`src/rtl/coasia_modport.sv`:
```
// Slave-side (coa_mp view) eligibility evaluator: scores each application and registers a 2-bit verdict.
// Optional feature: define COASIA_KORE_BONUS_EN to add a 3-point Korean-subject bonus.
module coasia_modport #(
  parameter int PASS_SCORE = 8,
  parameter int QUOTA      = 4
) (
  input  logic       clk,
  input  logic       rst,
  input  logic [2:0] mems,
  input  logic [1:0] lang_cer,
  input  logic       kore_sub,
  output logic [1:0] approval
);

  localparam logic [4:0] PASS_5  = 5'(PASS_SCORE);
  localparam logic [7:0] QUOTA_8 = 8'(QUOTA);

  localparam logic [1:0] V_IDLE     = 2'b00;
  localparam logic [1:0] V_APPROVED = 2'b01;
  localparam logic [1:0] V_REJECTED = 2'b10;
  localparam logic [1:0] V_WAITLIST = 2'b11;

  typedef enum logic {OPEN = 1'b0, FULL = 1'b1} state_t;

  function automatic logic [4:0] calc_score(input logic [2:0] m, input logic [1:0] l,
                                            input logic k);
    logic [4:0] bonus;
`ifdef COASIA_KORE_BONUS_EN
    bonus = k ? 5'd3 : 5'd0;
`else
    bonus = 5'(k & 1'b0);
`endif
    return {2'b00, m} + {2'b00, l, 1'b0} + bonus;
  endfunction

  function automatic logic [7:0] sat_inc(input logic [7:0] c, input logic [7:0] lim);
    return (c >= lim) ? lim : c + 8'd1;
  endfunction

  state_t     state_q, state_d;
  logic [7:0] cnt_q, cnt_d;
  logic [4:0] score_p0;
  logic       app_p0, eligible_p0;
  logic [1:0] verdict_p0;

  assign score_p0    = calc_score(mems, lang_cer, kore_sub);
  assign app_p0      = (mems != 3'd0);
  assign eligible_p0 = app_p0 && (lang_cer != 2'd0) && (score_p0 >= PASS_5);

  // Stage p0 -> registered verdict; reset wins over a same-edge application
  always_ff @(posedge clk) begin
    if (rst) begin
      state_q  <= OPEN;
      cnt_q    <= 8'd0;
      approval <= V_IDLE;
    end else begin
      state_q  <= state_d;
      cnt_q    <= cnt_d;
      approval <= verdict_p0;
    end
  end

  always_comb begin
    state_d = state_q;
    cnt_d   = cnt_q;
    if (eligible_p0 && (state_q == OPEN)) begin
      cnt_d = sat_inc(cnt_q, QUOTA_8);
      if (cnt_d == QUOTA_8) state_d = FULL;
    end
  end

  always_comb begin
    verdict_p0 = V_IDLE;
    if (app_p0) begin
      if (!eligible_p0)         verdict_p0 = V_REJECTED;
      else if (state_q == OPEN) verdict_p0 = V_APPROVED;
      else                      verdict_p0 = V_WAITLIST;
    end
  end

endmodule

```
`config.mk`:
```
export PLATFORM = asap7
export DESIGN_NAME = coasia_modport
export DESIGN_NICKNAME = d
export VERILOG_FILES = /design/src/rtl/coasia_modport.sv
export SDC_FILE = /design/constraint.sdc
export NUM_CORES = 1
export LEC_CHECK = 0
export BUFFER_PORTS_ARGS = -buffer_cell BUFx2_ASAP7_75t_R
export CAP_MARGIN = 25
export CORE_AREA = 1.5 1.5 5.6 5.8
export CORNER = BC
export DETAILED_ROUTE_END_ITERATION = 10
export DIE_AREA = 0 0 7.1 7.3
export PLACE_DENSITY_LB_ADDON = 0.12
export SETUP_SLACK_MARGIN = 40.0
export SLEW_MARGIN = 5
export SYNTH_ARGS = -nofsm -noshare
export SYNTH_HDL_FRONTEND = slang
export SYNTH_SLANG_ARGS = --single-unit
```
`constraint.sdc`:
```
# times in ps, capacitances in fF
create_clock -name clk -period 160 [get_ports clk]
set_input_delay 24 -clock clk [delete_from_list [all_inputs] [get_ports clk]]
set_output_delay 24 -clock clk [all_outputs]
set_load 1 [all_outputs]
```
Word level (Yosys, flattened, before mapping)
Index checks and enable logic that the tools add are counted.
W data, S select, Z words.
{"block": "op_classes", "order_cmp": 2, "n_reduce_logical": 8, "n_bitwise": 3, "eq_ne": 1, "n_addsub": 2, "mux": 3}
{"cell": "$add A8 B1 Y8 const B", "n": 1}
{"cell": "$eq A8 B3 Y1 const B", "n": 1}
{"cell": "$ge A8 B3 Y1 const B", "n": 1}
{"cell": "$mux W8", "n": 1}
{"cell": "$add A3 B3 Y4", "n": 1}
{"cell": "$ge A4 B4 Y1 const B", "n": 1}
{"cell": "$mux W2", "n": 2}
{"cell": "$logic_and A1 B1 Y1", "n": 3}
{"cell": "$not A1 Y1", "n": 3}
{"cell": "$reduce_bool A3 Y1", "n": 1}
{"cell": "$reduce_or A3 Y1", "n": 1}
{"cell": "$reduce_and A2 Y1", "n": 1}
{"cell": "$reduce_bool A2 Y1", "n": 1}
{"cell": "$reduce_or A2 Y1", "n": 1}
{"block": "word_totals", "output_inout_bits": 2, "word_cells": 23, "regBits": 11}

Depth between registers and ports, before layout
Gate-level depths: netlist (run 1).
{"block": "logic_depth", "ltp_word": 5, "depth_mapped": 4, "ltp_nobuf": 4}

Least setup slack after synthesis (run 1)
OpenSTA, ideal clock, no wires.
{"block": "synth_path", "path_type": "input port to flip-flop", "startpoint": "input lang_cer[0]", "endpoint": "register cnt_q[1]", "setup_time_ps": 15.3, "path_stages": 4, "path_slack_ps": 41.4, "required_ps": 144.7, "arrival_ps": 103.3, "cell_sequence": "OA211x2 OAI21x1 AO21x1 AO32x2"}
{"block": "synth_between", "elab_chain_cells": 4}
{"element": "from (decl)", "line_no": "10", "source": "input logic [1:0] lang_cer,"}
{"element": "$add A3 B3 Y4 or $reduce_bool A2 Y1 (tied branches)", "line_no": "33, 48"}
{"element": "$ge A4 B4 Y1 or $logic_and A1 B1 Y1 (tied branches)", "line_no": "48", "source": "assign eligible_p0 = app_p0 && (lang_cer != 2'd0) && (score_p0 >= PASS_5);"}
{"element": "$logic_and A1 B1 Y1 (*)", "line_no": "48"}
{"element": "$logic_and A1 B1 Y1 (*)", "line_no": "66", "source": "if (eligible_p0 && (state_q == OPEN)) begin"}
{"element": "to (signal assigned)", "line_no": "58", "source": "cnt_q <= cnt_d;"}
{"element": "to (decl)", "line_no": "41", "source": "logic [7:0] cnt_q, cnt_d;"}
Mark *: on every way between the ends. The rest lies on a longest branch, timed or not.
A chain may end at the register's enable or synchronous reset.

Worst setup path in the final report (run 1)
{"block": "layout_path", "startpoint": "register state_q", "endpoint": "register cnt_q[1]"}
{"block": "layout_between", "elab_chain_cells": 2}
{"element": "from (decl)", "line_no": "40", "source": "state_t state_q, state_d;"}
{"element": "from (signal assigned)", "line_no": "57", "source": "state_q <= state_d;"}
{"element": "$not A1 Y1"}
{"element": "$logic_and A1 B1 Y1", "line_no": "66"}
Every way passes these cells.

==> flow_metrics.tcl, run 1 <==
set metrics [dict create \
    leakage_nw 2.736 \
    cts_setup_buffers 0 \
    via_per_inst 4.174 \
    ff_latch_area_um2 1.750 \
    status "finished clean" \
    clkTransAtPathRegs_ps 9 \
    setup_tns_ps 0 \
    crit_required_ps 183 \
    antenna_cells 0 \
    initial_core_util_pct 22.84 \
    insertion_delay_ps 26 \
    worstPathArrival_ps 139 \
    max-cap-violations 0 \
    switchingPower_mw 0.03121 \
    grt_setup_unrepaired "false" \
    dieHeight_um 7.300 \
    numCtsBuffers 3 \
    crit_path_cell_trace "OAI21x1, AO21x1, AO32x2" \
    multi_input_area_um2 1.779 \
    vias 288 \
    synth_cell_types 13 \
    final_core_util_pct 33.07 \
    slew_viol_final 0 \
    wl_per_cell_um 1.014 \
    core-area_um2 16.40 \
    netlist_top_cells_area "DFFHQNx1 47%, AND3x1 7.0%, OA211x2 6.2%" \
    ys_seq_area_share_pct 46.69 \
    start_kind "flop" \
    drive_gt1_share_pct 43.59 \
    cts.sinks 6 \
    hp-class "in2reg" \
    ir_drop_mv 3.917 \
    fillCellCount 95 \
    grt_pass1_wl_um 111 \
    final_cells 69 \
    root_buffer "BUFx2" \
    die_w_um 7.100 \
    final_cell_mix "11 x BUFx2, 6 x DFFHQNx1, 5 x INVx1" \
    cts_resized 0 \
    wl_um 70 \
    overflow 0 \
    final_nets 49 \
    period_share_pct 72.60 \
    hold_buffers 0 \
    syn_inst 28 \
    yosysTopAreaCellShare_pct 46.69 \
    grt_max_degree 7 \
    final_common_cell "BUFx2" \
    io_buffers 8 \
    dr.pass1.iters 2 \
    place_inst 66 \
    worstMarginPinSlew_ps 34.33 \
    clk_path_buf_depth 2 \
    fin_hold_ws_ps 5.304 \
    intPower_mw 0.09714 \
    yosysWarningCount 1 \
    gp_congestion 0.4911 \
    syn-num-nets 36 \
    critPathSlowestCell "DFFHQNx1" \
    drc_errors 0 \
    p_sw_share_pct 24.31 \
    syn_avg_cell_area_um2 0.1338 \
    yosysTopAreaCell "DFFHQNx1" \
    h-tree-depth 1 \
    r2r_slack_ps 44 \
    fin_skew_ps 0.9348 \
    crit_path_end_kind "flop" \
    slowest_delay_ps 46 \
    drtIter0Drc 7 \
    grt.total_usage_pct 1.882 \
    clock_power_share_pct 34.8 \
    drtAntennaViolNets 0 \
    cp_max_fo 5 \
    fin_crit_ps 116.2 \
    slew_headroom_pct 89.27 \
    hold_viol_final 0 \
    area_growth_pct 44.75 \
    rows 15 \
    cellPowerDensity_nw_per_um2 23660 \
    synthesis.area_um2 3.747 \
    seqPwrFrac_pct 49.9 \
    die_area_um2 51.83 \
    max_freq_mhz 8609 \
    first_global_vias 292 \
    ys_ff_latch 6 \
    comb_power_share_pct 15.3 \
    dp_hpwl_um 59.90 \
    critical_path_class "reg2reg" \
    final-setup-viol-count 0 \
    pin_count 10 \
    cts_tree "done" \
]
[cell usage after synthesis]
cell type and n:
AOI21x1 1, OAI21x1 1, DFFHQNx1 6, OA21x2 2, AND3x1 3, INVx1 5, AND2x2 1, AND4x1 1
AOI211x1 1, AO32x2 1, OR3x1 2, AO21x1 2, OA211x2 2
[sequential cells by signal, summed over array words and instances (netlist names)]
signal and cells:
approval 2, state_q 1, cnt_q 3
[through the flow]
stage          setup WS, ps  power [mW]  area (µm²)
5_1_grt               41.60      0.1322       5.424
6_report              43.84      0.1284       5.424
3_5_place_dp          25.92     0.08517       5.205
4_1_cts               43.55      0.1291       5.424
3_3_place_gp          26.29     0.08471       5.205
2_1_floorplan         41.44     0.07808       3.747
[final cells by class]
| type | instances | area share (%) |
|---|---|---|
| inverter | 5 | 4.032 |
| clock buffer | 3 | 4.032 |
| timing repair buffer | 8 | 10.75 |
| multi-input combinational | 17 | 32.80 |
| sequential | 6 | 32.26 |
| tap | 30 | 16.13 |
[final timing paths]
check                 from  endpoint  cells after the start
hold reg to reg   cnt_q[2]  cnt_q[2]                      1
hold / removal         rst  cnt_q[2]                      2
setup / recovery   state_q  cnt_q[1]                      3
setup reg to reg   state_q  cnt_q[1]                      3
[power groups by stage]
stage	logic, mW	clock network, mW	registers, mW
after floorplan	0.0131	0	0.0650
final	0.0196	0.0447	0.0640
after CTS	0.0197	0.0453	0.0641
after detailed placement	0.0197	0	0.0655
after global placement	0.0194	0	0.0653
after global routing	0.0206	0.0474	0.0643
[cell families (layout without fill, tap and decap cells)]
group | after synthesis | after routing | share of synthesized area [%]
buf+inv | 5 | 16 | 5.837
flops | 6 | 6 | 46.69
compound gates | 10 | 10 | 30.74
simple gates | 7 | 7 | 16.73
[critical path: cells and delay by family, from the launching register on]
family / cells / cell delay (ps)
compound gates: 3 / 66
flops: 1 / 46
[metal layers]
metal	routed length [µm]	up-vias	part of all wire (%)	GRT usage (%)
M7	0	-	0	0
M6	0	0	0	0
M5	5	0	7.1	2.460
M4	5	5	7.1	0.8110
M3	28	15	40	3.153
M2	29	145	41	3.079
M1	-	123	-	-
No activity file was read; power rests on OpenSTA's default activity.
==> inputs of run 2 (changes only) <==
- clock period: 160 -> 95 ps (I/O delays scaled with it)
==> run 2 against run 1 <==
  * The flow now finishes with violations (setup timing)
  * Via count rose by 5.2%
  * Global-route usage rose by 0.17 points
  * Clock power rose by 67%
  * Critical endpoint unchanged
  * Largest cell class unchanged
  * Highest routed layer unchanged
==> flow_metrics.tcl, run 2 (synthesis results as in run 1) <==
set metrics [dict create \
    r2r_slack_ps -14 \
    numCtsBuffers 3 \
    clkTransAtPathRegs_ps 9 \
    crit_required_ps 118 \
    drtIter0Drc 0 \
    clk_path_buf_depth 2 \
    root_buffer "BUFx2" \
    first_global_vias 315 \
    cellPowerDensity_nw_per_um2 37890 \
    m3_length_um 26 \
    final_nets 54 \
    status "finished, violations left" \
    max_freq_mhz 9152 \
    wl_m2_um 30 \
    p_total_mw 0.2238 \
    critPathSlowestCell "DFFHQNx1" \
    insertion_delay_ps 26 \
    cp_max_fo 5 \
    leakage_nw 3.257 \
    top_register "cnt_q" \
    fin_skew_ps 0.9439 \
    setup_ws_ps -14.26 \
    timing.rr.start "state_q" \
    initial_core_util_pct 22.84 \
    cts.sinks 6 \
    multi_input_area_um2 1.779 \
    cpLargestDelayFamily "compound AO/OA/AOI/OAI gates" \
    drtAntennaViolNets 0 \
    cp_num_buf_inv 0 \
    violations "setup timing" \
    dieHeight_um 7.300 \
    wl_per_cell_um 0.9459 \
    gp_congestion 0.4890 \
    area_growth_pct 57.59 \
    slew_viol_final 0 \
    dp_hpwl_um 60.60 \
    crit_path_cell_trace "OAI21x1, AO21x1, AO32x2" \
    routed-wl-m4_um 6 \
    cts_tree "done" \
    grt_setup_unrepaired "true" \
    final_core_util_pct 36.00 \
    drive_gt1_share_pct 52.27 \
    ir_drop_mv 5.129 \
    timing.rr.end "cnt_q[1]" \
    io_buffers 8 \
    fillCellCount 96 \
    worstPathArrival_ps 132 \
    worstMarginPinSlew_ps 33.93 \
    slowest_delay_ps 44 \
    overflow 0 \
    grt_pass1_wl_um 121 \
    wl_um 70 \
    hold_end "cnt_q[2]" \
    die_w_um 7.100 \
    core-area_um2 16.40 \
    critical_path_class "reg2reg" \
    crit_path_end_kind "flop" \
    slew_headroom_pct 89.40 \
    pin_count 10 \
    largest_reg_flops 3 \
    hp-start "rst" \
    top_regs "cnt_q x3, approval x2, state_q x1" \
    grt.total_usage_pct 2.052 \
    rows 15 \
    grt_max_degree 6 \
    period_share_pct 115.0 \
    fin_crit_ps 109.3 \
    start_kind "flop" \
    dr.pass1.iters 1 \
    r2r_cells 3 \
    drc_errors 0 \
    die_area_um2 51.83 \
    ff_latch_area_um2 1.750 \
    h-tree-depth 1 \
    max-cap-violations 0 \
    antenna_cells 0 \
    final-setup-viol-count 4 \
    final_common_cell "BUFx2" \
    whs_path_depth 3 \
    vias 303 \
    hold_viol_final 0 \
    final_cell_mix "9 x BUFx2, 7 x BUFx3, 6 x DFFHQNx1" \
    via_per_inst 4.095 \
    hp-class "in2reg" \
]
==> run 2: cell count changes in the layout (fill, tap and decap cells not counted) <==
cell	change
BUFx3	+7
INVx1	-1
INVx2	+1
BUFx2	-2
==> run 2: worst reg2reg max path: cells and delay by family (launching register included) <==
family             cells  stage delay (ps)
AOI/OAI and AO/OA      3               61
DFF                    1               44
==> run 2: routing by layer <==
layer | vias to the layer above | GRT usage [%] | part of all wire, %
M7 | - | 0 | 0
M6 | 0 | 0 | 0
M5 | 0 | 2.714 | 10
M4 | 6 | 1.135 | 8.6
M3 | 18 | 2.963 | 37
M2 | 146 | 3.641 | 43
M1 | 133 | - | -
==> run 2: timing repair <==
action | in CTS | in global routing
gates resized for setup | 2 | 1
setup buffers | 0 | 0
hold buffers | 0 | 0
endpoints found under the setup margin | 7 | 8
gates cloned | 0 | 0
pin swaps | 1 | 3
==> run 2: worst max path at each step <==
| stage | start | endpoint | slack [ps] | cells after the start |
|---|---|---|---|---|
| after floorplan | state_q | cnt_q[1] | -17 | 3 |
| final | state_q | cnt_q[1] | -14 | 3 |
| after global placement | lang_cer[0] | cnt_q[1] | -26 | 5 |
| after CTS | state_q | cnt_q[1] | -14 | 3 |
| after detailed placement | lang_cer[0] | cnt_q[1] | -27 | 5 |
| after global routing | state_q | cnt_q[1] | -17 | 3 |
==> run 2: power by group <==
part | switching [mW] | total, mW | leakage (nW) | internal, mW
Clock | 0.0327 | 0.0745 | 0.130 | 0.0418
Sequential | 0.00328 | 0.107 | 0.975 | 0.103
Combinational | 0.0174 | 0.0427 | 2.15 | 0.0253
Total | 0.0533 | 0.224 | 3.26 | 0.170
==> run 2: final cells by class <==
class | count | area share [%]
Clock buffer | 3 | 3.704
Timing Repair Buffer | 13 | 17.78
Sequential cell | 6 | 29.63
Multi-Input combinational cell | 17 | 30.12
Inverter | 5 | 3.951
Tap cell | 30 | 14.81
==> run 2: per-stage QoR <==
step	instances	TNS [ps]	worst slack (ps)	hold WS [ps]	cell area (µm²)
floorplan	28	-44.07	-16.74	8.984	3.747
global route	74	-60.26	-17.07	7.700	5.905
finish	74	-44.70	-14.26	7.554	5.905
CTS	74	-43.44	-14.01	6.313	5.890
detailed placement	71	-98.32	-27.16	34.74	5.642
global placement	71	-92.12	-25.74	34.35	5.642
==> inputs of run 3 (changes only) <==
- SETUP_SLACK_MARGIN: 40.0 -> 50.0
==> run 3 against run 2 <==
  * The flow still finishes with violations (setup timing)
  * Cell area grew 3.5%
  * Wire length grew 4.3%
  * Via count grew 2.6%
  * Critical path type unchanged
  * Highest routed layer unchanged
==> flow_metrics.tcl, run 3 (synthesis results as in run 1) <==
set metrics [dict create \
    grt_setup_unrepaired "true" \
    setup_ws_ps -15.00 \
    drtAntennaViolNets 0 \
    start_kind "flop" \
    crit_required_ps 117 \
    h-tree-depth 1 \
    final_common_cell "BUFx3" \
    pin_count 10 \
    hp-class "in2reg" \
    m3_length_um 29 \
    drc_errors 0 \
    wl_um 73 \
    gr-usage-m4_pct 1.135 \
    clk_path_buf_depth 2 \
    top_register "cnt_q" \
    gp_congestion 0.4890 \
    grt_pass1_wl_um 123 \
    final_cells 74 \
    dp_hpwl_um 60.60 \
    fin_skew_ps 0.9193 \
    fin_hold_ws_ps 5.594 \
    cts_tree "done" \
    dieHeight_um 7.300 \
    cp_max_fo 5 \
    p_total_mw 0.2270 \
    cts.sinks 6 \
    antenna_cells 0 \
    grt_use_m2_pct 3.641 \
    grt.total_usage_pct 2.080 \
    max-cap-violations 0 \
    crit_path_end_kind "flop" \
    core-area_um2 16.40 \
    io_buffers 8 \
    worstPathArrival_ps 132 \
    overflow 0 \
    die_area_um2 51.83 \
    via_per_inst 4.203 \
    wl_m2_um 31 \
    cts_setup_buffers 0 \
    routed-wl-m4_um 5 \
    whs_path_depth 3 \
    final_nets 54 \
    violations "setup timing" \
    top_usage_layer "M2" \
    max_freq_mhz 9091 \
    r2r_cells 3 \
    root_buffer "BUFx2" \
    die_w_um 7.100 \
    wl_per_cell_um 0.9865 \
    top_regs "cnt_q x3, approval x2, state_q x1" \
    hold_viol_final 0 \
    grt_use_m3_pct 3.090 \
    final_cell_area_um2 6.109 \
    largest_reg_flops 3 \
    drtIter0Drc 0 \
    slew_viol_final 0 \
    place_area_um2 5.642 \
    leakage_nw 3.496 \
    status "finished, violations left" \
    period_share_pct 115.8 \
    vias 311 \
    final-setup-viol-count 4 \
    initial_core_util_pct 22.84 \
    slew_headroom_pct 89.43 \
    final_cell_mix "8 x BUFx3, 7 x BUFx2, 6 x DFFHQNx1" \
    dr.pass1.iters 1 \
    setup_tns_ps -47.08 \
    clkTransAtPathRegs_ps 9 \
    worstMarginPinSlew_ps 33.82 \
    insertion_delay_ps 26 \
    critical_path_class "reg2reg" \
    ir_drop_mv 5.298 \
    fin_crit_ps 110.0 \
    place_inst 71 \
    rows 15 \
    grt_max_degree 6 \
    numCtsBuffers 3 \
    area_growth_pct 63.04 \
    drive_gt1_share_pct 52.27 \
    first_global_vias 316 \
    cellPowerDensity_nw_per_um2 37160 \
]
-- run 3: cell count changes in the layout (fill, tap and decap cells not counted) --
cell | previous run | this run
BUFx2 | 9 | 7
BUFx12f | 0 | 1
BUFx3 | 7 | 8
-- run 3: path summary, 6_finish.rpt --
check / startpoint / to / slack, ps
max: state_q / cnt_q[1] / -15
min: rst / cnt_q[2] / 6
max reg2reg: state_q / cnt_q[1] / -15
min reg2reg: cnt_q[2] / cnt_q[2] / 43
-- run 3: worst max-delay path: stages, from the launching register on --
cell	delay [ps]
DFFHQNx1	44
OAI21x1	19
AO21x1	19
AO32x2	23
-- run 3: per-layer routing --
| metal | up-vias | part of all wire, % |
|---|---|---|
| M1 | 133 | - |
| M2 | 160 | 42 |
| M3 | 12 | 40 |
| M4 | 6 | 6.8 |
| M5 | 0 | 9.6 |
| M6 | 0 | 0 |
| M7 | - | 0 |
-- run 3: per-stage QoR --
stage | utilization [%] | worst slack, ps
after floorplan | - | -16.74
after global placement | 34.40 | -25.74
final | 37.24 | -15.00
after global routing | 37.24 | -18.04
after CTS | 36.53 | -14.01
after detailed placement | 34.40 | -27.16
-- run 3: timing repair --
action,in CTS,in global routing
hold buffers,0,0
gates resized for setup,7,1
setup endpoints to repair,8,8
pin swaps,3,4
-- run 3: area by class of cell --
| cell class | instances | area, µm² |
|---|---|---|
| Multi-Input combinational cell | 17 | 1.779 |
| Fill cell | 95 | 10.29 |
| Inverter | 5 | 0.2333 |
| Clock buffer | 3 | 0.2187 |
| Timing Repair Buffer | 13 | 1.254 |
| Sequential cell | 6 | 1.750 |
| Tap cell | 30 | 0.8748 |
-- run 3: where the power goes --
group	leakage (nW)	switching, mW	internal (mW)
Combinational	2.39	0.0175	0.0286
Clock	0.130	0.0325	0.0418
Sequential	0.975	0.00330	0.103
